**src/rtl/csr_pkg.sv**
```systemverilog
// Shared definitions for the machine-mode CSR file: addresses, bit positions,
// func3 operation encodings and the read-only address predicate.
package csr_pkg;

  // Machine information / trap setup / trap handling
  localparam logic [11:0] CSR_MSTATUS       = 12'h300;
  localparam logic [11:0] CSR_MISA          = 12'h301;
  localparam logic [11:0] CSR_MIE           = 12'h304;
  localparam logic [11:0] CSR_MTVEC         = 12'h305;
  localparam logic [11:0] CSR_MSTATUSH      = 12'h310;
  localparam logic [11:0] CSR_MCOUNTINHIBIT = 12'h320;
  localparam logic [11:0] CSR_MSCRATCH      = 12'h340;
  localparam logic [11:0] CSR_MEPC          = 12'h341;
  localparam logic [11:0] CSR_MCAUSE        = 12'h342;
  localparam logic [11:0] CSR_MTVAL         = 12'h343;
  localparam logic [11:0] CSR_MIP           = 12'h344;
  localparam logic [11:0] CSR_MVENDORID     = 12'hF11;
  localparam logic [11:0] CSR_MARCHID       = 12'hF12;
  localparam logic [11:0] CSR_MIMPID        = 12'hF13;
  localparam logic [11:0] CSR_MHARTID       = 12'hF14;

  // Counter windows; the low five address bits select the counter
  localparam logic [11:0] CSR_MCYCLE        = 12'hB00;
  localparam logic [11:0] CSR_MINSTRET      = 12'hB02;
  localparam logic [11:0] CSR_MHPMCOUNTER3  = 12'hB03;
  localparam logic [11:0] CSR_MCYCLEH       = 12'hB80;
  localparam logic [11:0] CSR_MINSTRETH     = 12'hB82;
  localparam logic [11:0] CSR_MHPMCOUNTER3H = 12'hB83;
  localparam logic [11:0] CSR_CYCLE         = 12'hC00;
  localparam logic [11:0] CSR_TIME          = 12'hC01;
  localparam logic [11:0] CSR_INSTRET       = 12'hC02;
  localparam logic [11:0] CSR_HPMCOUNTER3   = 12'hC03;
  localparam logic [11:0] CSR_CYCLEH        = 12'hC80;
  localparam logic [11:0] CSR_TIMEH         = 12'hC81;
  localparam logic [11:0] CSR_INSTRETH      = 12'hC82;
  localparam logic [11:0] CSR_HPMCOUNTER3H  = 12'hC83;

  localparam int CNT_IDX_CYCLE   = 0;
  localparam int CNT_IDX_TIME    = 1;
  localparam int CNT_IDX_INSTRET = 2;
  localparam int CNT_IDX_HPM0    = 3;

  localparam int MSTATUS_MIE  = 3;
  localparam int MSTATUS_MPIE = 7;
  localparam int MIP_MSI      = 3;
  localparam int MIP_MTI      = 7;
  localparam int MIP_MEI      = 11;

  localparam logic [31:0] MIE_WMASK = 32'hFFFF_0888;
  localparam logic [31:0] MISA_VAL  = 32'h4000_0100;

  typedef enum logic [1:0] {
    OP_NONE = 2'b00,
    OP_RW   = 2'b01,
    OP_RS   = 2'b10,
    OP_RC   = 2'b11
  } csr_op_e;

  function automatic logic csr_is_read_only(input logic [11:0] addr);
    return addr[11:10] == 2'b11;
  endfunction

endpackage

```
**src/rtl/csr_counter.sv**
```systemverilog
// One CNT_WIDTH-bit event counter with inhibit and 32-bit half-word writes.
// A write in the same cycle as an increment takes precedence.
module csr_counter
  import csr_pkg::*;
#(
  parameter int CNT_WIDTH = 64
) (
  input  logic                 clk,
  input  logic                 reset,
  input  logic                 inc,
  input  logic                 inhibit,
  input  logic                 wr_lo,
  input  logic                 wr_hi,
  input  logic [31:0]          wdata,
  output logic [CNT_WIDTH-1:0] value
);

  logic [CNT_WIDTH-1:0] value_reg;
  logic [CNT_WIDTH-1:0] value_next;
  logic [CNT_WIDTH-1:0] hi_merged;
  logic                 hi_writable;

  generate
    if (CNT_WIDTH > 32) begin : g_wide
      assign hi_merged   = {wdata[CNT_WIDTH-33:0], value_reg[31:0]};
      assign hi_writable = 1'b1;
    end else begin : g_narrow
      // No upper half exists: high-half writes fall through to counting.
      assign hi_merged   = value_reg;
      assign hi_writable = 1'b0;
    end
  endgenerate

  always_comb begin
    value_next = value_reg;
    if (wr_lo) begin
      value_next[31:0] = wdata;
    end else if (wr_hi && hi_writable) begin
      value_next = hi_merged;
    end else if (inc && !inhibit) begin
      value_next = value_reg + 1'b1;
    end
  end

  always_ff @(posedge clk or negedge reset) begin
    if (!reset) begin
      value_reg <= '0;
    end else begin
      value_reg <= value_next;
    end
  end

  assign value = value_reg;

endmodule

```
**src/rtl/csr_file.sv**
```systemverilog
// Machine-mode CSR file for the RV32 core: CSR read-modify-write, trap entry,
// MRET, interrupt pending/priority and the cycle/time/instret/HPM counters.
module csr_file
  import csr_pkg::*;
#(
  parameter int          NUM_HPM     = 4,
  parameter int          CNT_WIDTH   = 64,
  parameter logic [31:0] RESET_MTVEC = 32'h0000_0000,
  parameter logic [31:0] MARCHID_VAL = 32'h0000_2EF8,
  parameter logic [31:0] MIMPID_VAL  = 32'h0000_0002
) (
  input  logic                                  clk,
  input  logic                                  reset,
  input  logic                                  csr_valid,
  input  logic [2:0]                            func3,
  input  logic [4:0]                            csr_immediate,
  input  logic [11:0]                           csr_address,
  input  logic [31:0]                           csr_data_in,
  output logic [31:0]                           csr_data_out,
  output logic                                  csr_illegal,
  input  logic                                  instr_retired,
  input  logic [((NUM_HPM > 0) ? NUM_HPM : 1)-1:0] hpm_event,
  input  logic                                  time_tick,
  input  logic                                  trap_valid,
  input  logic [31:0]                           trap_cause,
  input  logic [31:0]                           trap_pc,
  input  logic [31:0]                           trap_val,
  input  logic                                  mret_valid,
  input  logic                                  interruption_request_external,
  input  logic                                  interruption_request_timer,
  input  logic                                  interruption_request_software,
  input  logic [15:0]                           interruption_request_fast,
  output logic                                  irq_pending,
  output logic [31:0]                           irq_cause,
  output logic [31:0]                           trap_vector,
  output logic [31:0]                           mepc_out
);

  localparam int          NCNT         = CNT_IDX_HPM0 + NUM_HPM;
  localparam logic [31:0] CNTINH_WMASK = 32'h5 | (((32'h1 << NUM_HPM) - 32'h1) << 3);

  logic        mstatus_mie_reg;
  logic        mstatus_mpie_reg;
  logic [31:0] mie_reg;
  logic [31:0] mtvec_reg;
  logic [31:0] mcountinhibit_reg;
  logic [31:0] mscratch_reg;
  logic [31:0] mepc_reg;
  logic [31:0] mcause_reg;
  logic [31:0] mtval_reg;
  logic [31:0] mip_reg;

  logic [CNT_WIDTH-1:0] cnt_value [NCNT];
  logic [63:0]          cnt_wide  [NCNT];
  logic [NCNT-1:0]      cnt_inc;
  logic [NCNT-1:0]      cnt_wr_lo;
  logic [NCNT-1:0]      cnt_wr_hi;

  csr_op_e     op;
  logic [31:0] src;
  logic        write_intent;
  logic        implemented;
  logic [31:0] rdata;
  logic [31:0] wdata;
  logic        csr_we;
  logic [31:0] mstatus_rd;
  logic [4:0]  cnt_idx;
  logic        cnt_hi;
  logic        cnt_space_m;
  logic        cnt_space_u;
  logic        cnt_idx_ok;
  logic [31:0] mip_pend;
  logic [4:0]  irq_code;
  logic [31:0] tvec_base;

  // ---------------------------------------------------------------- decode
  assign op           = csr_op_e'(func3[1:0]);
  assign src          = func3[2] ? {27'b0, csr_immediate} : csr_data_in;
  assign write_intent = (op == OP_RW) || (src != 32'b0);

  assign cnt_idx     = csr_address[4:0];
  assign cnt_hi      = csr_address[7];
  assign cnt_space_m = (csr_address[11:8] == 4'hB) && (csr_address[6:5] == 2'b00);
  assign cnt_space_u = (csr_address[11:8] == 4'hC) && (csr_address[6:5] == 2'b00);
  assign cnt_idx_ok  = int'(cnt_idx) < NCNT;

  assign mstatus_rd = {19'b0, 2'b11, 3'b0, mstatus_mpie_reg, 3'b0, mstatus_mie_reg, 3'b0};

  always_comb begin
    rdata       = 32'b0;
    implemented = 1'b1;
    case (csr_address)
      CSR_MSTATUS:       rdata = mstatus_rd;
      CSR_MSTATUSH:      rdata = 32'b0;
      CSR_MISA:          rdata = MISA_VAL;
      CSR_MIE:           rdata = mie_reg;
      CSR_MTVEC:         rdata = mtvec_reg;
      CSR_MCOUNTINHIBIT: rdata = mcountinhibit_reg;
      CSR_MSCRATCH:      rdata = mscratch_reg;
      CSR_MEPC:          rdata = mepc_reg;
      CSR_MCAUSE:        rdata = mcause_reg;
      CSR_MTVAL:         rdata = mtval_reg;
      CSR_MIP:           rdata = mip_reg;
      CSR_MVENDORID:     rdata = 32'b0;
      CSR_MARCHID:       rdata = MARCHID_VAL;
      CSR_MIMPID:        rdata = MIMPID_VAL;
      CSR_MHARTID:       rdata = 32'b0;
      default: begin
        // Index 1 has no machine-mode alias (no mtime CSR here).
        implemented = cnt_idx_ok &&
                      (cnt_space_u || (cnt_space_m && int'(cnt_idx) != CNT_IDX_TIME));
        for (int i = 0; i < NCNT; i++) begin
          if (implemented && int'(cnt_idx) == i) begin
            rdata = cnt_hi ? cnt_wide[i][63:32] : cnt_wide[i][31:0];
          end
        end
      end
    endcase
  end

  assign csr_data_out = rdata;
  assign csr_illegal  = csr_valid &&
                        (!implemented || op == OP_NONE ||
                         (write_intent && csr_is_read_only(csr_address)));

  always_comb begin
    case (op)
      OP_RS:   wdata = rdata | src;
      OP_RC:   wdata = rdata & ~src;
      default: wdata = src;
    endcase
  end

  // Trap and MRET pre-empt any CSR write in the same cycle.
  assign csr_we = csr_valid && !csr_illegal && write_intent && !trap_valid && !mret_valid;

  // -------------------------------------------------------------- counters
  assign cnt_inc[CNT_IDX_CYCLE]   = 1'b1;
  assign cnt_inc[CNT_IDX_TIME]    = time_tick;
  assign cnt_inc[CNT_IDX_INSTRET] = instr_retired;

  genvar gi;
  generate
    for (gi = 0; gi < NUM_HPM; gi++) begin : g_hpm_inc
      assign cnt_inc[CNT_IDX_HPM0+gi] = hpm_event[gi];
    end

    for (gi = 0; gi < NCNT; gi++) begin : g_cnt
      logic inhibit;
      assign inhibit       = (gi == CNT_IDX_TIME) ? 1'b0 : mcountinhibit_reg[gi];
      assign cnt_wr_lo[gi] = csr_we && (gi != CNT_IDX_TIME) &&
                             (csr_address == (CSR_MCYCLE  | 12'(gi)));
      assign cnt_wr_hi[gi] = csr_we && (gi != CNT_IDX_TIME) &&
                             (csr_address == (CSR_MCYCLEH | 12'(gi)));
      assign cnt_wide[gi]  = 64'(cnt_value[gi]);

      csr_counter #(
        .CNT_WIDTH(CNT_WIDTH)
      ) u_counter (
        .clk    (clk),
        .reset  (reset),
        .inc    (cnt_inc[gi]),
        .inhibit(inhibit),
        .wr_lo  (cnt_wr_lo[gi]),
        .wr_hi  (cnt_wr_hi[gi]),
        .wdata  (wdata),
        .value  (cnt_value[gi])
      );
    end
  endgenerate

  // ------------------------------------------------------------ interrupts
  assign mip_pend    = mip_reg & mie_reg;
  assign irq_pending = mstatus_mie_reg && (mip_pend != 32'b0);

  // Later assignments override earlier ones, so the last match has priority.
  always_comb begin
    irq_code = 5'd0;
    for (int i = 31; i >= 16; i--) begin
      if (mip_pend[i]) irq_code = 5'(i);
    end
    if (mip_pend[MIP_MTI]) irq_code = 5'(MIP_MTI);
    if (mip_pend[MIP_MSI]) irq_code = 5'(MIP_MSI);
    if (mip_pend[MIP_MEI]) irq_code = 5'(MIP_MEI);
  end

  assign irq_cause = irq_pending ? {1'b1, 26'b0, irq_code} : 32'b0;

  assign tvec_base   = {mtvec_reg[31:2], 2'b00};
  assign trap_vector = (mtvec_reg[0] && trap_cause[31])
                       ? tvec_base + {25'b0, trap_cause[4:0], 2'b00}
                       : tvec_base;
  assign mepc_out    = mepc_reg;

  // ----------------------------------------------------------------- state
  always_ff @(posedge clk or negedge reset) begin
    if (!reset) begin
      mstatus_mie_reg   <= 1'b0;
      mstatus_mpie_reg  <= 1'b0;
      mie_reg           <= 32'b0;
      mtvec_reg         <= RESET_MTVEC;
      mcountinhibit_reg <= 32'b0;
      mscratch_reg      <= 32'b0;
      mepc_reg          <= 32'b0;
      mcause_reg        <= 32'b0;
      mtval_reg         <= 32'b0;
      mip_reg           <= 32'b0;
    end else begin
      mip_reg <= {interruption_request_fast, 4'b0, interruption_request_external, 3'b0,
                  interruption_request_timer, 3'b0, interruption_request_software, 3'b0};
      if (trap_valid) begin
        mepc_reg         <= {trap_pc[31:2], 2'b00};
        mcause_reg       <= trap_cause;
        mtval_reg        <= trap_val;
        mstatus_mpie_reg <= mstatus_mie_reg;
        mstatus_mie_reg  <= 1'b0;
      end else if (mret_valid) begin
        mstatus_mie_reg  <= mstatus_mpie_reg;
        mstatus_mpie_reg <= 1'b1;
      end else if (csr_we) begin
        case (csr_address)
          CSR_MSTATUS: begin
            mstatus_mie_reg  <= wdata[MSTATUS_MIE];
            mstatus_mpie_reg <= wdata[MSTATUS_MPIE];
          end
          CSR_MIE:           mie_reg           <= wdata & MIE_WMASK;
          CSR_MTVEC:         mtvec_reg         <= wdata & ~32'h2;
          CSR_MCOUNTINHIBIT: mcountinhibit_reg <= wdata & CNTINH_WMASK;
          CSR_MSCRATCH:      mscratch_reg      <= wdata;
          CSR_MEPC:          mepc_reg          <= wdata & ~32'h3;
          CSR_MCAUSE:        mcause_reg        <= wdata;
          CSR_MTVAL:         mtval_reg         <= wdata;
          default: ;
        endcase
      end
    end
  end

endmodule

```
**config.mk**
```make
export PLATFORM = asap7
export DESIGN_NAME = csr_file
export DESIGN_NICKNAME = d
export VERILOG_FILES = /design/src/rtl/csr_pkg.sv /design/src/rtl/csr_counter.sv /design/src/rtl/csr_file.sv
export SDC_FILE = /design/constraint.sdc
export NUM_CORES = 2
export LEC_CHECK = 0
export BUFFER_PORTS_ARGS = -buffer_cell BUFx2_ASAP7_75t_R
export CORE_ASPECT_RATIO = 1.2
export CORE_MARGIN = 2
export CORE_UTILIZATION = 50
export CORNER = BC
export CTS_BUF_LIST = BUFx4_ASAP7_75t_R
export CTS_CLUSTER_SIZE = 20
export DETAILED_ROUTE_END_ITERATION = 7
export PLACE_DENSITY = 0.69
export SYNTH_ARGS = -nofsm -noshare
export SYNTH_HDL_FRONTEND = slang
export SYNTH_HIERARCHICAL = 1
export SYNTH_MINIMUM_KEEP_SIZE = 0
export SYNTH_SLANG_ARGS = --single-unit
```
**constraint.sdc**
```tcl
# times in ps, capacitances in fF
create_clock -name clk -period 665 [get_ports clk]
set_input_delay 33.25 -clock clk [delete_from_list [all_inputs] [get_ports clk]]
set_output_delay 33.25 -clock clk [all_outputs]
set_load 5 [all_outputs]
```
**asap7_excerpts/config.mk**
```make
# Some lines of asap7/config.mk
# The design's config.mk overrides what is set with ?=.
export DONT_USE_CELLS          = *x1p*_ASAP7* *xp*_ASAP7*
export DONT_USE_CELLS          += SDF* ICG*
export IO_PLACER_H             ?= M4
export IO_PLACER_V             ?= M5
export MIN_ROUTING_LAYER       ?= M2
export MIN_CLK_ROUTING_LAYER   ?= M4
export MAX_ROUTING_LAYER       ?= M7
```
**asap7_excerpts/tech.lef**
```lef
# Some lines of asap7/lef/asap7_tech_1x_201209.lef
LAYER M1
  TYPE ROUTING ;
  DIRECTION VERTICAL ;
  PITCH 0.036 ;
  WIDTH 0.018 ;
END M1
LAYER M2
  TYPE ROUTING ;
  DIRECTION HORIZONTAL ;
  WIDTH 0.018 ;
  PITCH 0.045 0.036 ;
END M2
LAYER M3
  TYPE ROUTING ;
  DIRECTION VERTICAL ;
  PITCH 0.036 ;
  WIDTH 0.018 ;
END M3
LAYER M4
  TYPE ROUTING ;
  DIRECTION HORIZONTAL ;
  PITCH 0.048 ;
  WIDTH 0.024 ;
END M4
LAYER M5
  TYPE ROUTING ;
  DIRECTION VERTICAL ;
  PITCH 0.048 ;
  WIDTH 0.024 ;
END M5
LAYER M6
  TYPE ROUTING ;
  DIRECTION HORIZONTAL ;
  PITCH 0.064 ;
  WIDTH 0.032 ;
END M6
LAYER M7
  TYPE ROUTING ;
  DIRECTION VERTICAL ;
  PITCH 0.064 ;
  WIDTH 0.032 ;
  TYPE ROUTING ;
  DIRECTION VERTICAL ;
END M7
# Some lines of asap7/lef/asap7sc7p5t_28_R_1x_220121a.lef
SITE asap7sc7p5t
  CLASS CORE ;
  SIZE 0.054 BY 0.270 ;
END asap7sc7p5t
```
**asap7_excerpts/setRC.tcl**
```tcl
# Some lines of asap7/setRC.tcl
# kohm/um and fF/um, for estimates until the routed wires are extracted.
set_layer_rc -layer M2 -resistance 4.62311E-02 -capacitance 1.84542E-01
set_layer_rc -layer M3 -resistance 3.63251E-02 -capacitance 1.53955E-01
set_layer_rc -layer M4 -resistance 2.03083E-02 -capacitance 1.89434E-01
set_layer_rc -layer M5 -resistance 1.93005E-02 -capacitance 1.71593E-01
set_layer_rc -layer M6 -resistance 1.18619E-02 -capacitance 1.76146E-01
set_layer_rc -layer M7 -resistance 1.25311E-02 -capacitance 1.47030E-01
set_wire_rc -signal -resistance 3.23151E-02 -capacitance 1.73323E-01
set_wire_rc -clock -resistance 5.13971E-02 -capacitance 1.44549E-01
```
**asap7_excerpts/cells.lib**
```liberty
/* Parts of the Liberty data used for synthesis and timing (excerpt, values as in the source).
   Cells: for some kinds of gate, the type with the most instances after synthesis. Some cells of
   the worst setup path after synthesis are included. Some of that path's arcs have their delay
   table, in full. Of an arc's conditions, only those that set its delay on the path are kept. The
   other tables are samples, cut to their first index points. Units and nominal conditions, the same
   in each file, are given once. Other cells, attributes and tables are omitted. */
/* asap7/lib/NLDM/asap7sc7p5t_AO_RVT_FF_nldm_211120.lib.gz */
library (asap7sc7p5t_AO_RVT_FF_nldm_211120) {
  delay_model : table_lookup;
  capacitive_load_unit (1,ff);
  leakage_power_unit : "1pW";
  time_unit : "1ps";
  voltage_unit : "1V";
  input_threshold_pct_fall : 50;
  input_threshold_pct_rise : 50;
  nom_temperature : 0;
  nom_voltage : 0.77;
  output_threshold_pct_fall : 50;
  output_threshold_pct_rise : 50;
  slew_lower_threshold_pct_fall : 10;
  slew_lower_threshold_pct_rise : 10;
  slew_upper_threshold_pct_fall : 90;
  slew_upper_threshold_pct_rise : 90;
  operating_conditions (PVT_0P77V_0C) {
    process : 1;
    temperature : 0;
    voltage : 0.77;
  }
  cell (AO21x1_ASAP7_75t_R) {
    area : 0.08748;
    leakage_power () {
      value : 82.0151;
    }
    pin (Y) {
      direction : output;
      function : "(A1 * A2) + (B)";
    }
    pin (A1) {
      direction : input;
      capacitance : 0.620008;
    }
    pin (A2) {
      direction : input;
      capacitance : 0.634173;
    }
    pin (B) {
      direction : input;
      capacitance : 0.634463;
    }
  }
}
/* asap7/lib/NLDM/asap7sc7p5t_INVBUF_RVT_FF_nldm_220122.lib.gz */
library (asap7sc7p5t_INVBUF_RVT_FF_nldm_211120) {
  lu_table_template (delay_template_7x7_x1) {
    variable_1 : input_net_transition;
    variable_2 : total_output_net_capacitance;
  }
  cell (INVx1_ASAP7_75t_R) {
    area : 0.04374;
    leakage_power () {
      value : 32.6162;
    }
    pin (Y) {
      direction : output;
      function : "!A";
      timing () {
        related_pin : "A";
        timing_sense : negative_unate;
        timing_type : combinational;
        cell_rise (delay_template_7x7_x1) {
          index_1 ("5, 10, 20, 40, 80, 160, 320");
          index_2 ("0.72, 1.44, 2.88, 5.76, 11.52, 23.04, 46.08");
          values ( \
            "5.14806, 7.10554, 10.9386, 18.4988, 33.611, 63.8098, 124.057", \
            "6.61307, 8.77241, 12.5882, 20.1878, 35.2695, 65.3812, 125.717", \
            "8.68634, 11.5546, 16.0743, 23.6779, 38.7117, 68.7532, 129.057", \
            "11.5826, 15.3862, 21.4407, 30.6086, 45.8807, 76.0423, 136.01", \
            "15.5679, 20.7902, 28.861, 41.2033, 59.6935, 89.9615, 149.886", \
            "21.3729, 28.3053, 39.0587, 55.8996, 80.5968, 117.616, 178.899", \
            "30.1036, 39.2435, 53.6985, 75.924, 109.691, 159.007, 233.942" \
          );
        }
      }
    }
    pin (A) {
      direction : input;
      capacitance : 0.683716;
    }
  }
}
/* asap7/lib/NLDM/asap7sc7p5t_SIMPLE_RVT_FF_nldm_211120.lib.gz */
library (asap7sc7p5t_SIMPLE_RVT_FF_nldm_250407) {
  lu_table_template (delay_template_7x7) {
    variable_1 : input_net_transition;
    variable_2 : total_output_net_capacitance;
  }
  cell (AND2x2_ASAP7_75t_R) {
    area : 0.08748;
    pin (Y) {
      direction : output;
      function : "(A * B)";
      timing () {
        related_pin : "A";
        timing_sense : positive_unate;
        timing_type : combinational;
        cell_rise (delay_template_7x7) {
          index_1 ("5, 10, 20, 40, 80, 160, 320");
          index_2 ("1.44, 2.88, 5.76, 11.52, 23.04, 46.08, 92.16");
          values ( \
            "14.6598, 17.17, 21.5001, 29.4075, 44.7369, 75.1888, 135.979", \
            "15.6383, 18.1461, 22.4705, 30.3905, 45.7243, 76.1816, 136.974", \
            "17.3846, 19.9057, 24.2429, 32.1739, 47.51, 77.9639, 138.773", \
            "19.8962, 22.4671, 26.8813, 34.9042, 50.2666, 80.7151, 141.524", \
            "23.2849, 25.939, 30.4172, 38.4643, 53.8928, 84.4278, 145.21", \
            "27.1954, 30.0272, 34.6335, 42.7842, 58.2199, 88.7112, 149.591", \
            "30.6448, 33.8535, 38.8418, 47.1981, 62.8445, 93.355, 154.276" \
          );
        }
      }
    }
    pin (A) {
      direction : input;
      capacitance : 0.565527;
    }
    pin (B) {
      direction : input;
      capacitance : 0.577011;
    }
  }
  cell (MAJx2_ASAP7_75t_R) {
    area : 0.13122;
    pin (Y) {
      direction : output;
      function : "(A * B) + (A * C) + (B * C)";
      timing () {
        related_pin : "C";
        timing_sense : positive_unate;
        timing_type : combinational;
        when : "(A * !B)";
        cell_rise (delay_template_7x7) {
          index_1 ("5, 10, 20, 40, 80, 160, 320");
          index_2 ("1.44, 2.88, 5.76, 11.52, 23.04, 46.08, 92.16");
          values ( \
            "17.1537, 19.7419, 24.1581, 32.1533, 47.51, 77.9558, 138.705", \
            "18.2485, 20.8352, 25.2554, 33.2554, 48.6157, 79.0622, 139.815", \
            "20.1717, 22.7621, 27.18, 35.1827, 50.5486, 80.9877, 141.749", \
            "23.0946, 25.7364, 30.2163, 38.2822, 53.6787, 84.1276, 144.905", \
            "27.2113, 29.942, 34.5037, 42.6272, 58.0876, 88.5768, 149.359", \
            "32.2836, 35.1887, 39.9032, 48.157, 63.6137, 94.1578, 154.992", \
            "38.1136, 41.3925, 46.5212, 54.9882, 70.6203, 101.191, 162.034" \
          );
        }
      }
    }
    pin (A) {
      direction : input;
      capacitance : 0.660089;
    }
    pin (B) {
      direction : input;
      capacitance : 1.2507;
    }
    pin (C) {
      direction : input;
      capacitance : 1.07706;
    }
  }
}
/* asap7/lib/NLDM/asap7sc7p5t_SEQ_RVT_FF_nldm_220123.lib */
library (asap7sc7p5t_SEQ_RVT_FF_nldm_220123) {
  power_lut_template (passive_power_template_7x1) {
    variable_1 : input_transition_time;
  }
  cell (DFFASRHQNx1_ASAP7_75t_R) {
    area : 0.37908;
    leakage_power () {
      value : 190.671;
    }
    pin (QN) {
      direction : output;
      function : "IQN";
    }
    pin (CLK) {
      direction : input;
      capacitance : 0.503152;
      internal_power () {
        when : "(!D * !RESETN * !SETN * !QN)";
        rise_power (passive_power_template_7x1) {
          index_1 ("5, 10, 20");
          values ( \
            "0.3345, 0.32966, 0.324972" \
          );
        }
      }
    }
    pin (D) {
      direction : input;
      capacitance : 0.623429;
    }
    pin (RESETN) {
      direction : input;
      capacitance : 0.802909;
    }
    pin (SETN) {
      direction : input;
      capacitance : 1.16446;
    }
    ff (IQN,IQNN) {
      clear : "!SETN";
      clocked_on : "CLK";
      next_state : "!D";
      preset : "!RESETN";
    }
  }
}
```
* Cells and area after synthesis, for the excerpt's cell types
Instances and area:
- INVx1 | number 799, total area 34.948 um^2
- DFFASRHQNx1 | number 651, total area 246.781 um^2
- AO21x1 | number 610, total area 53.363 um^2
- AND2x2 | number 537, total area 46.977 um^2
- MAJx2 | number 2, total area 0.262 um^2
- types not in the excerpt (45) | number 3637, total area 392.814 um^2
- total | number 6236, total area 775.146 um^2

* Cell delays on the worst setup path before layout
No wires, ideal clock.
Start of the path: path kind reg2out, clock arrival at the launching flip-flop 0.0 ps
Arcs:
- DFFASRHQNx1 | timing arc CLK->QN, edge in and out rise->fall, slew at the input 0.0 ps, fanout 3, load 2.32 fF, cell delay 42.8 ps
- INVx1 | timing arc A->Y, edge in and out fall->rise, slew at the input 23.8 ps, fanout 2, load 1.22 fF, cell delay 11.3 ps
- AND2x2 | timing arc A->Y, edge in and out rise->rise, slew at the input 13.6 ps, fanout 1, load 1.65 fF, cell delay 16.6 ps
- FAx1 | timing arc CI->CON, edge in and out rise->fall, slew at the input 9.1 ps, fanout 1, load 0.68 fF, cell delay 12.0 ps
- INVx1 | timing arc A->Y, edge in and out fall->rise, slew at the input 19.9 ps, fanout 2, load 2.72 fF, cell delay 15.6 ps
- MAJx2 | timing arc C->Y, edge in and out rise->rise, slew at the input 20.5 ps, fanout 1, load 1.07 fF, cell delay 19.6 ps
- MAJx2 | timing arc C->Y, edge in and out rise->rise, slew at the input 8.4 ps, fanout 1, load 1.65 fF, cell delay 18.3 ps
- FAx1 | timing arc CI->CON, edge in and out rise->fall, slew at the input 9.8 ps, fanout 3, load 1.78 fF, cell delay 16.9 ps
- OR5x1 | timing arc C->Y, edge in and out fall->fall, slew at the input 29.0 ps, fanout 5, load 3.41 fF, cell delay 43.9 ps
- OR5x1 | timing arc E->Y, edge in and out fall->fall, slew at the input 25.3 ps, fanout 3, load 2.56 fF, cell delay 41.6 ps
- OR5x1 | timing arc E->Y, edge in and out fall->fall, slew at the input 21.3 ps, fanout 5, load 3.92 fF, cell delay 45.3 ps
- OR5x1 | timing arc E->Y, edge in and out fall->fall, slew at the input 27.7 ps, fanout 4, load 3.36 fF, cell delay 44.5 ps
- OR5x1 | timing arc E->Y, edge in and out fall->fall, slew at the input 25.1 ps, fanout 4, load 3.35 fF, cell delay 44.1 ps
- OR3x1 | timing arc C->Y, edge in and out fall->fall, slew at the input 25.1 ps, fanout 2, load 1.65 fF, cell delay 26.2 ps
- XOR2x2 | timing arc B->Y, edge in and out fall->rise, slew at the input 13.5 ps, fanout 1, load 5.00 fF, cell delay 32.3 ps
End of the path: arrival 431.0 ps, data required time 631.8 ps, setup slack 200.8 ps

==> impl_metrics.json <==
{
  "vias": 75700,
  "p_leak_uw": 0.485,
  "power.density_mw_per_mm2": 3750,
  "final.setup.tns_ps": 0,
  "hold_class": "input pin to async pin",
  "clock-sinks": 651,
  "route.detailed.drc": 0,
  "drt-total-wl_um": 31700,
  "drt-m2-wl_um": 8350,
  "tritoncts": "built",
  "synth.avg_cell_area_um2": 0.124,
  "core-area_mm2": 0.00154,
  "reg2reg_to": "g_cnt[2].u_counter/value[59]",
  "fin_skew_ps": 12.5,
  "arrival_ps": 578,
  "drive_above_1_share": 0.334,
  "yosys_warnings": 39,
  "clk_pin_slew_ps": 14,
  "startpoint": "mtvec_reg[2]",
  "diodes": 0,
  "hold_viol_final": 0,
  "grt_overflow": 0,
  "final_cell_mix": "907 x BUFx2, 797 x INVx1, 652 x TIEHIx1",
  "cts_made_buffers": 111,
  "seq_area_frac_synth": 0.318,
  "die_area_mm2": 0.00188,
  "fmax_mhz": 1640,
  "ys_seq_elements": 651,
  "ir_drop_v": 0.00189,
  "r2r_setup_slack_ps": 258,
  "drv_slew": 94,
  "ys_types": 50,
  "cp_max_fo": 5,
  "critPathKind": "register to primary output",
  "cp-endpoint": "trap_vector[31]",
  "drv_cap": 0,
  "initial_core_util": 0.504,
  "ios": 308,
  "power_uw": 3280,
  "grt_pass1_wl_um": 43200,
  "status": "complete, but fails checks",
  "setup_violations": 0,
  "whs_ps": 5.64,
  "syn_area_um2": 775,
  "portBuffers": 275,
  "grt_pass1_vias": 62600,
  "rsz0062_at_grt": "no",
  "wl_per_cell_um": 3.94,
  "layout.nets": 7754,
  "cts_setup_buffers": 0,
  "ant_nets": 0,
  "drt-pass1-iter-count": 5,
  "vias_per_cell": 9.41,
  "final_common_cell": "BUFx2",
  "maxSlewHeadroom": -0.0896,
  "cts_buffer_depth": 3,
  "finalCriticalPeriod_ps": 611,
  "cts-hold-fix-buffers": 635,
  "cp_data_required_time_ps": 632,
  "route.m4.wl_um": 5940,
  "drt_iter0_markers": 2483,
  "dp_hpwl_um": 22000,
  "m3_length_um": 14700,
  "r2r_cells": 11,
  "clkLatencyLatePin_ps": 100,
  "grt_util_all_layers": 0.192,
  "finalCritPeriodShare": 0.919,
  "violations": "max-slew violations",
  "start_kind": "register",
  "h-tree-depth": 3,
  "ys.flop_type": "DFFASRHQNx1",
  "end_kind": "primary output",
  "largest_register_ffs": 448,
  "fp.dieH_um": 47.1,
  "syn2layout_area_growth_pct": 13.0,
  "die_w_um": 39.9,
  "grt_max_degree": 116,
  "async_flop_share": 1.00,
  "timing.rr.start": "g_cnt[4].u_counter/value[59]",
  "clock-root-buffer": "BUFx4",
  "worst_pin_slew_ps": 349,
  "syn_inst": 6236,
  "highest_layer": "M7",
  "rows": 159,
  "place_congestion": 0.744
}
## cell type report
class,count,area (um2)
Timing Repair Buffer,1009,76.2
Fill cell,8065,663
Sequential cell,651,247
Clock buffer,154,15.7
Tie cell,694,30.4
Multi-Input combinational cell,4307,458
Clock inverter,34,2.07
Tap cell,398,11.6
Inverter,799,35.0
## logic make-up (layout without fill, tap and decap cells)
group	Yosys count	after routing	synth area share
adders and majority gates	5	5	0.00113
DFF	651	651	0.318
AOI/OAI and AO/OA	1800	1800	0.270
other	9	694	0.000508
xor gates and xnor gates	169	169	0.0350
buffers and inverters	1269	1996	0.0901
and+or+nand+nor	2333	2333	0.285
## critical path, cell delays in order (launching register included)
cell,delay [ps]
DFFASRHQNx1,49
INVx1,19
AND2x2,18
FAx1,13
INVx1,17
MAJx2,20
MAJx2,19
FAx1,18
OR5x1,46
OR5x1,43
OR5x1,47
OR5x1,47
OR5x1,46
OR3x1,28
XOR2x2,27
BUFx2,19
## power by group
part	internal, uW	switching (uW)	total (uW)	leakage, uW
registers	1190	112	1310	0.0752
clock network	563	610	1170	0.0129
logic	334	467	802	0.397
total	2090	1190	3280	0.485
## stage by stage
step            util  setup slack, ps  instances  instance area (um2)
6_report       0.569             53.6       8046                  876
3_3_place_gp   0.527             88.6       7222                  811
4_1_cts        0.569             52.7       8046                  876
3_5_place_dp   0.527             83.9       7223                  812
5_1_grt        0.569             37.3       8046                  876
2_1_floorplan      -              201       6921                  805
## per-layer routing
metal | track usage | vias up
M7 | 0.00450 | -
M6 | 0.00482 | 20
M2 | 0.380 | 40200
M5 | 0.0904 | 191
M4 | 0.0938 | 1507
M1 | - | 24500
M3 | 0.375 | 9278
## synthesized netlist by cell type (8+ instances only)
library cell,instances,share of area
INVx1,799,0.045
DFFASRHQNx1,651,0.32
AO21x1,610,0.069
AND2x2,537,0.061
BUFx2,454,0.043
OR4x1,391,0.051
OR3x1,388,0.044
OA21x2,227,0.030
OR5x1,212,0.032
AO22x1,189,0.032
NOR2x1,178,0.020
NAND2x1,170,0.019
OAI21x1,164,0.025
XNOR2x2,157,0.032
OR2x2,136,0.015
AND3x1,128,0.014
AOI21x1,112,0.017
AND4x1,109,0.014
OA211x2,85,0.013
OAI22x1,83,0.016
AO32x1,62,0.0093
AO221x1,34,0.0064
OA22x2,34,0.0064
AOI221x1,33,0.0087
AOI22x1,32,0.0060
OA31x2,22,0.0062
OA222x2,21,0.0047
NOR3x1,18,0.0037
OA33x2,17,0.0032
OA221x2,14,0.0042
OR3x2,14,0.0018
OR4x2,14,0.0021
AOI211x1,13,0.0029
NAND3x1,13,0.0027
XOR2x2,12,0.0025
AND5x1,11,0.0017
AO222x2,10,0.0023
AO31x2,9,0.0027
BUFx3,9,0.0010
AO33x2,8,0.0015
TIEHIx1,8,0.00045
## worst min-delay path by stage
stage	from	cells after the start	to	slack, ps
floorplan	reset	0	g_cnt[0].u_counter/value[0]	16
global placement	interruption_request_fast[0]	1	mip_reg[16]	34
detailed placement	interruption_request_fast[15]	1	mip_reg[31]	34
CTS	trap_val[8]	6	mtval_reg[8]	0.2
global route	trap_val[8]	6	mtval_reg[8]	1
finish	reset	5	g_cnt[6].u_counter/value[48]	6
(Power assumes the default switching activity.)
